$ cat src/rtl/bp_pkg.sv
// Shared branch-prediction definitions.
// Holds the 2-bit counter encodings, PC and table geometry, and the BTB entry
// layout used by the branch target buffer and other predictor blocks.
package bp_pkg;

    localparam int PC_W        = 32;
    localparam int BTB_ENTRIES = 16;
    localparam int BTB_INDEX_W = 4;
    // Word-aligned PC: bits [1:0] are dropped, the index comes next, the rest is tag.
    localparam int BTB_TAG_W   = PC_W - 2 - BTB_INDEX_W;

    localparam logic [1:0] CNT_SNT = 2'b00;
    localparam logic [1:0] CNT_WNT = 2'b01;
    localparam logic [1:0] CNT_WT  = 2'b10;
    localparam logic [1:0] CNT_ST  = 2'b11;

    typedef struct packed {
        logic                 valid;
        logic [BTB_TAG_W-1:0] tag;
        logic [PC_W-1:0]      target;
        logic [1:0]           cnt;
    } btb_entry_t;

    localparam btb_entry_t BTB_ENTRY_RST = '{
        valid:  1'b0,
        tag:    '0,
        target: '0,
        cnt:    CNT_WNT
    };

endpackage

$ cat src/rtl/branch_target_buffer_sat_counter2.sv
// 2-bit saturating up/down counter, next-state function only.
// Ports:
//   cnt_i  current counter value
//   up_i   1 = count towards strong-taken, 0 = towards strong-not-taken
//   cnt_o  next counter value, clamped at 00 and 11
module sat_counter2
    import bp_pkg::*;
(
    input  logic [1:0] cnt_i,
    input  logic       up_i,
    output logic [1:0] cnt_o
);

    always_comb begin
        cnt_o = cnt_i;
        if (up_i) begin
            if (cnt_i != CNT_ST) begin
                cnt_o = cnt_i + 2'd1;
            end
        end else begin
            if (cnt_i != CNT_SNT) begin
                cnt_o = cnt_i - 2'd1;
            end
        end
    end

endmodule

$ cat src/rtl/branch_target_buffer.sv
// Direct-mapped branch target buffer with per-entry 2-bit prediction counter.
// Ports:
//   clock, reset            rising-edge clock, synchronous active-low reset
//   pc_if                   fetch PC; H/P/target are its combinational lookup
//   stall, flush            control of the IF->ID copies Hd/Pd/target_d
//   WRt, WRp                allocate entry / train counter for upd_pc
//   upd_pc, upd_target,
//   upd_taken               resolved branch information from ID
//   lookups, hits           saturating statistics counters
module branch_target_buffer
    import bp_pkg::*;
#(
    parameter int ENTRIES = BTB_ENTRIES,
    parameter int INDEX_W = BTB_INDEX_W,
    parameter int TAG_W   = BTB_TAG_W,
    parameter int CNT_W   = 16
) (
    input  logic             clock,
    input  logic             reset,
    input  logic [31:0]      pc_if,
    output logic             H,
    output logic             P,
    output logic [31:0]      target,
    input  logic             stall,
    input  logic             flush,
    output logic             Hd,
    output logic             Pd,
    output logic [31:0]      target_d,
    input  logic             WRt,
    input  logic             WRp,
    input  logic [31:0]      upd_pc,
    input  logic [31:0]      upd_target,
    input  logic             upd_taken,
    output logic [CNT_W-1:0] lookups,
    output logic [CNT_W-1:0] hits
);

    btb_entry_t         table_q [ENTRIES];

    logic [INDEX_W-1:0] rd_idx;
    logic [TAG_W-1:0]   rd_tag;
    btb_entry_t         rd_entry;

    logic [INDEX_W-1:0] wr_idx;
    logic [TAG_W-1:0]   wr_tag;
    btb_entry_t         wr_entry;
    logic               wr_hit;
    logic [1:0]         cnt_trained;
    btb_entry_t         entry_d;
    logic               entry_we;

    logic               hd_q, hd_d;
    logic               pd_q, pd_d;
    logic [31:0]        tgt_q, tgt_d;
    logic [CNT_W-1:0]   lookups_q, lookups_d;
    logic [CNT_W-1:0]   hits_q, hits_d;

    logic               unused_pc_lsbs;
    assign unused_pc_lsbs = ^{pc_if[1:0], upd_pc[1:0]};

    // Lookup reads the registered array directly, so a same-cycle write is
    // not visible until the following cycle.
    assign rd_idx   = pc_if[INDEX_W+1:2];
    assign rd_tag   = pc_if[PC_W-1:INDEX_W+2];
    assign rd_entry = table_q[rd_idx];

    assign H      = rd_entry.valid && (rd_entry.tag == rd_tag);
    assign P      = H && rd_entry.cnt[1];
    assign target = H ? rd_entry.target : '0;

    assign wr_idx   = upd_pc[INDEX_W+1:2];
    assign wr_tag   = upd_pc[PC_W-1:INDEX_W+2];
    assign wr_entry = table_q[wr_idx];
    assign wr_hit   = wr_entry.valid && (wr_entry.tag == wr_tag);

    sat_counter2 u_sat_counter2 (
        .cnt_i (wr_entry.cnt),
        .up_i  (upd_taken),
        .cnt_o (cnt_trained)
    );

    // Allocation takes precedence over training; training an entry owned by
    // a different branch (tag miss) is dropped.
    always_comb begin
        entry_d  = wr_entry;
        entry_we = 1'b0;
        if (WRt) begin
            entry_we       = 1'b1;
            entry_d.valid  = 1'b1;
            entry_d.tag    = wr_tag;
            entry_d.target = upd_target;
            entry_d.cnt    = upd_taken ? CNT_WT : CNT_WNT;
        end else if (WRp && wr_hit) begin
            entry_we    = 1'b1;
            entry_d.cnt = cnt_trained;
        end
    end

    always_ff @(posedge clock) begin
        if (!reset) begin
            for (int i = 0; i < ENTRIES; i++) begin
                table_q[i] <= BTB_ENTRY_RST;
            end
        end else if (entry_we) begin
            table_q[wr_idx] <= entry_d;
        end
    end

    always_comb begin
        hd_d  = hd_q;
        pd_d  = pd_q;
        tgt_d = tgt_q;
        if (flush) begin
            hd_d  = 1'b0;
            pd_d  = 1'b0;
            tgt_d = '0;
        end else if (!stall) begin
            hd_d  = H;
            pd_d  = P;
            tgt_d = target;
        end
    end

    always_comb begin
        lookups_d = lookups_q;
        hits_d    = hits_q;
        if (!stall) begin
            if (lookups_q != '1) begin
                lookups_d = lookups_q + CNT_W'(1);
            end
            if (H && (hits_q != '1)) begin
                hits_d = hits_q + CNT_W'(1);
            end
        end
    end

    always_ff @(posedge clock) begin
        if (!reset) begin
            hd_q      <= 1'b0;
            pd_q      <= 1'b0;
            tgt_q     <= '0;
            lookups_q <= '0;
            hits_q    <= '0;
        end else begin
            hd_q      <= hd_d;
            pd_q      <= pd_d;
            tgt_q     <= tgt_d;
            lookups_q <= lookups_d;
            hits_q    <= hits_d;
        end
    end

    assign Hd       = hd_q;
    assign Pd       = pd_q;
    assign target_d = tgt_q;
    assign lookups  = lookups_q;
    assign hits     = hits_q;

endmodule

$ cat config.mk
export PLATFORM = asap7
export DESIGN_NAME = branch_target_buffer
export DESIGN_NICKNAME = d
export VERILOG_FILES = /design/src/rtl/bp_pkg.sv /design/src/rtl/branch_target_buffer_sat_counter2.sv /design/src/rtl/branch_target_buffer.sv
export SDC_FILE = /design/constraint.sdc
export NUM_CORES = 2
export LEC_CHECK = 0
export BUFFER_PORTS_ARGS = -buffer_cell BUFx2_ASAP7_75t_R
export CAP_MARGIN = 20
export CORE_UTILIZATION = 28
export CORNER = TC
export CTS_BUF_LIST = BUFx2_ASAP7_75t_R BUFx4_ASAP7_75t_R BUFx8_ASAP7_75t_R
export DETAILED_ROUTE_END_ITERATION = 10
export SYNTH_ARGS = -nofsm -noshare
export SYNTH_HDL_FRONTEND = slang
export SYNTH_HIERARCHICAL = 1
export SYNTH_MINIMUM_KEEP_SIZE = 0
export SYNTH_SLANG_ARGS = --single-unit
$ cat constraint.sdc
# times in ps, capacitances in fF
create_clock -name clock -period 795 [get_ports clock]
set_input_delay 79.5 -clock clock [delete_from_list [all_inputs] [get_ports clock]]
set_output_delay 79.5 -clock clock [all_outputs]
set_load 1 [all_outputs]
==> impl_metrics.csv <==
group,metric,value,unit
setup_path,timing.rr.start,"table_q[11][59]$_SDFFCE_PN0P_",
synthesis,ys_top_cells_by_area,"DFFHQNx1_ASAP7_75t_R (32%), OA211x2_ASAP7_75t_R (12%), AND3x1_ASAP7_75t_R (11%), AO21x1_ASAP7_75t_R (9.9%), NAND2x1_ASAP7_75t_R (9.1%)",
floorplanning,top_level_ports,203,
timing,layout_worst_path_cycle_share,96.0,%
routing,drtIter0Drc,2594,
synthesis,synth_seq_area_share,32.4,%
grt,grt_pass1_vias,67600,
cts,clk_root_buffer_cell,"BUFx8_ASAP7_75t_R",
timing,skew,12.8,ps
setup_path,critical_path.n_buffers_inverters,5,
status,status,"finished with violations",
final_layout,n_fill_cell,14900,
timing,tightestPinTransition,369,ps
timing,setup_tns,0,ps
routing,via_per_inst,9.11,
timing,worst_slack,31.5,ps
setup_path,crit_fanout,146,
floorplanning,die_height,59.9,microns
setup_path,cp_data_required_time,716,ps
pwr,power.total,0.00367,W
grt,grt_max_degree,162,
place,setup_ws_pre_cts,4.49,ps
synthesis,mappedNetlistNets,8469,
synthesis,synthesis.area_per_instance,0.112,sq um
setup_path,crit_chain,"BUFx8 > BUFx6f > BUFx6f > BUFx10 > OA211x2 > OR3x1 > AND3x1 > NOR2x1 > NOR2x1 > BUFx2",
final_layout,n_antenna_cell,0,
final_layout,p_r_area_growth_vs_syn,4.00,%
synthesis,synth_largest_type_area_fraction,32.4,%
synthesis,synthCells,8366,
synthesis,yosys_most_used_dff,"DFFHQNx1_ASAP7_75t_R",
cts,clockBufferDepth,4,
routing,route.vias.total,80800,
cts,htree_num_levels,4,
cts,cts_inserted_buffers,146,
place,place_hpwl,19.1,mm
final_layout,num-nets-final,8229,
cts,cts_num_sinks,1042,
timing,hold_slack,19.4,ps
cts,post_cts.repair.setup_buffers,0,
synthesis,synthesis.yosys.warnings,33,
status,violations_in_the_final_reports,"slew limit",
floorplanning,floorplan.die_area,0.00358,sq mm
setup_path,cell_count_of_the_worst_reg_to_reg_path,13,
synthesis,synth_top_cell_by_area,"DFFHQNx1_ASAP7_75t_R",
setup_path,worst_setup_path_start_kind,"input pin",
final_layout,drive_gt1_share,24.8,%
setup_path,critPathMaxStageDelay,93,ps
pwr,pwr_density_cell,3760,mW/mm^2
timing,rsz0062_at_grt,"false",
routing,final_antenna_net_count,0,
timing,relSlewSlack,-15.3,%
setup_path,critical_path.slowest_cell,"OA211x2_ASAP7_75t_R",
timing,finalCriticalPeriod,764,ps
place,numPortBuffers,198,
routing,route.detailed.wl_per_inst,3.62,microns
routing,drc,0,
floorplanning,start_util,28.2,%
routing,first_pass_iters,7,
grt,grt_first_pass_wirelength,44.3,mm
grt,grtUsageTotal,10.1,%
setup_path,critical_path_arrival,684,ps
synthesis,ys_ff_latch,1042,
setup_path,startpoint,"pc_if[2]",
synthesis,most_used_standard_cell_by_instance_count_after_synthesis,"AND3x1_ASAP7_75t_R",
timing,report.final.hold_viol_count,0,
setup_path,setup.worst_path.end,"target[22]",
setup_path,regToRegSetupSlack,170,ps
cts,cts_tree,"done",
routing,postRouteWirelength,32.1,mm
flow_run,timing.max_cap.violations,0,
synthesis,post_synthesis_instance_area,937,sq um
setup_path,worstSetupPathType,"in -> out",
timing,max_clock_freq,1.31,GHz
setup_path,crit_family,"buffers and inverters",
timing,setup-violations-final,0,
setup_path,worstReg2RegEnd,"table_q[15][27]$_SDFFCE_PN0P_",
synthesis,ys_types,48,
timing,slew_viol_final,145,
final_layout,finish.utilization,29.3,%
worst_hold_path,hp-start,"stall",
worst_hold_path,hold_path.class,"in -> reg",
cts,clk_latency,127,ps
setup_path,critPathCaptureType,"output port",
cts,cts.reportedPaths.clkPinSlew,14,ps
floorplanning,fp.coreArea,0.00332,sq mm
floorplanning,die_x,59.9,microns
grt,globalRoute.totalOverflow,0,
setup_path,worstSetupPathDepth,10,
floorplanning,floorplan.rows,213,
synthesis,synth-async-reset-ratio,0,%
pwr,max-vdd-ir-drop,1160,uV
pwr,cellLeakagePower,932,nW
synthesis,most_frequent_cells_after_synthesis,"AND3x1_ASAP7_75t_R (1126), INVx1_ASAP7_75t_R (1086), AO21x1_ASAP7_75t_R (1058)",
place,place.gp.congestion,0.597,
-- sequential cells by signal, indices dropped and copies added (netlist names) --
register  cells
Pd            1
Hd            1
table_q     976
target_d     32
hits         16
lookups      16
-- cell type report --
class                           instances  area, sq um  area share (%)
Clock inverter                         26         2.10           0.215
Multi-Input combinational cell       5418          524            53.8
Inverter                             1089         47.9            4.92
Tap cell                              641         18.7            1.92
Timing Repair Buffer                  429         42.8            4.39
Sequential cell                      1042          304            31.2
Clock buffer                          226         35.1            3.60
-- tightest hold or removal path, cell delays in order --
cell                  delay (ps)
BUFx2_ASAP7_75t_R             14
BUFx2_ASAP7_75t_R             25
OR4x1_ASAP7_75t_R             20
AOI221x1_ASAP7_75t_R          14
-- metrics by stage --
stage / cells / area, sq um
floorplan: 8366 / 937
detailed placement: 8615 / 937
CTS: 8870 / 974
global route: 8871 / 975
global placement: 8615 / 937
finish: 8871 / 975
-- cell families (layout without fill, tap and decap cells) --
kind of cell | count (synthesis) | count (layout) | share of synthesized area (%)
AO/OA/AOI/OAI | 2401 | 2401 | 26.9
XOR/XNOR | 51 | 51 | 0.873
adder cells (fa/ha/maj) | 2 | 2 | 0.0280
buffers and inverters | 1906 | 1770 | 11.7
flip-flops | 1042 | 1042 | 32.4
AND/OR/NAND/NOR | 2964 | 2964 | 28.2
-- repair_timing --
item / 4_1_cts / 5_1_grt
setup endpoints to repair: 0 / 14
hold endpoints to repair: 5 / 0
hold buffers: 3 / 0
resized for setup: 0 / 1
-- report_power, final --
part	internal (W)	leakage [nW]	switching (W)	total (W)
registers	0.00159	228	0.0000147	0.00161
clock network	0.000836	48.4	0.000633	0.00147
logic	0.000238	655	0.000355	0.000593
-- cell usage in the layout (no fill, tap or decap), types with 19 or more instances in the layout --
cell type,synthesis,routed
OR3x1_ASAP7_75t_R,414,414
AOI21x1_ASAP7_75t_R,30,30
AO21x1_ASAP7_75t_R,1058,1050
BUFx2_ASAP7_75t_R,760,235
AND3x1_ASAP7_75t_R,1126,1126
BUFx3_ASAP7_75t_R,40,118
BUFx6f_ASAP7_75t_R,11,106
DFFHQNx1_ASAP7_75t_R,1042,1042
XNOR2x2_ASAP7_75t_R,46,46
OA21x2_ASAP7_75t_R,167,167
OR2x2_ASAP7_75t_R,33,33
OAI21x1_ASAP7_75t_R,44,44
OA211x2_ASAP7_75t_R,949,949
BUFx8_ASAP7_75t_R,0,185
AOI211x1_ASAP7_75t_R,19,19
INVx1_ASAP7_75t_R,1086,1080
NOR2x1_ASAP7_75t_R,189,189
AND2x2_ASAP7_75t_R,63,63
NAND2x1_ASAP7_75t_R,975,975
OAI22x1_ASAP7_75t_R,34,34
AO21x2_ASAP7_75t_R,39,47
OR4x1_ASAP7_75t_R,85,85
-- per-layer routing --
metal / vias to the layer above / track usage [%] / routed length (microns)
M2: 44200 / 24.1 / 11200
M7: - / 0.0198 / 7
M1: 28200 / - / -
M5: 25 / 1.86 / 919
M4: 695 / 3.82 / 5230
M3: 7693 / 19.7 / 14700
M6: 5 / 0.0527 / 40
-- worst min path at each step --
stage                                 to  slack, ps  cells past startpoint
6_report           hits[14]$_SDFFE_PN0P_         19                      4
5_1_grt            hits[14]$_SDFFE_PN0P_          9                      4
4_1_cts            hits[14]$_SDFFE_PN0P_          3                      4
3_5_place_dp             Hd$_SDFFE_PP0N_         52                      1
3_3_place_gp   target_d[18]$_SDFFE_PP0N_         52                      1
2_1_floorplan   target_d[0]$_SDFFE_PP0N_         51                      1
(Power assumes the default switching activity.)
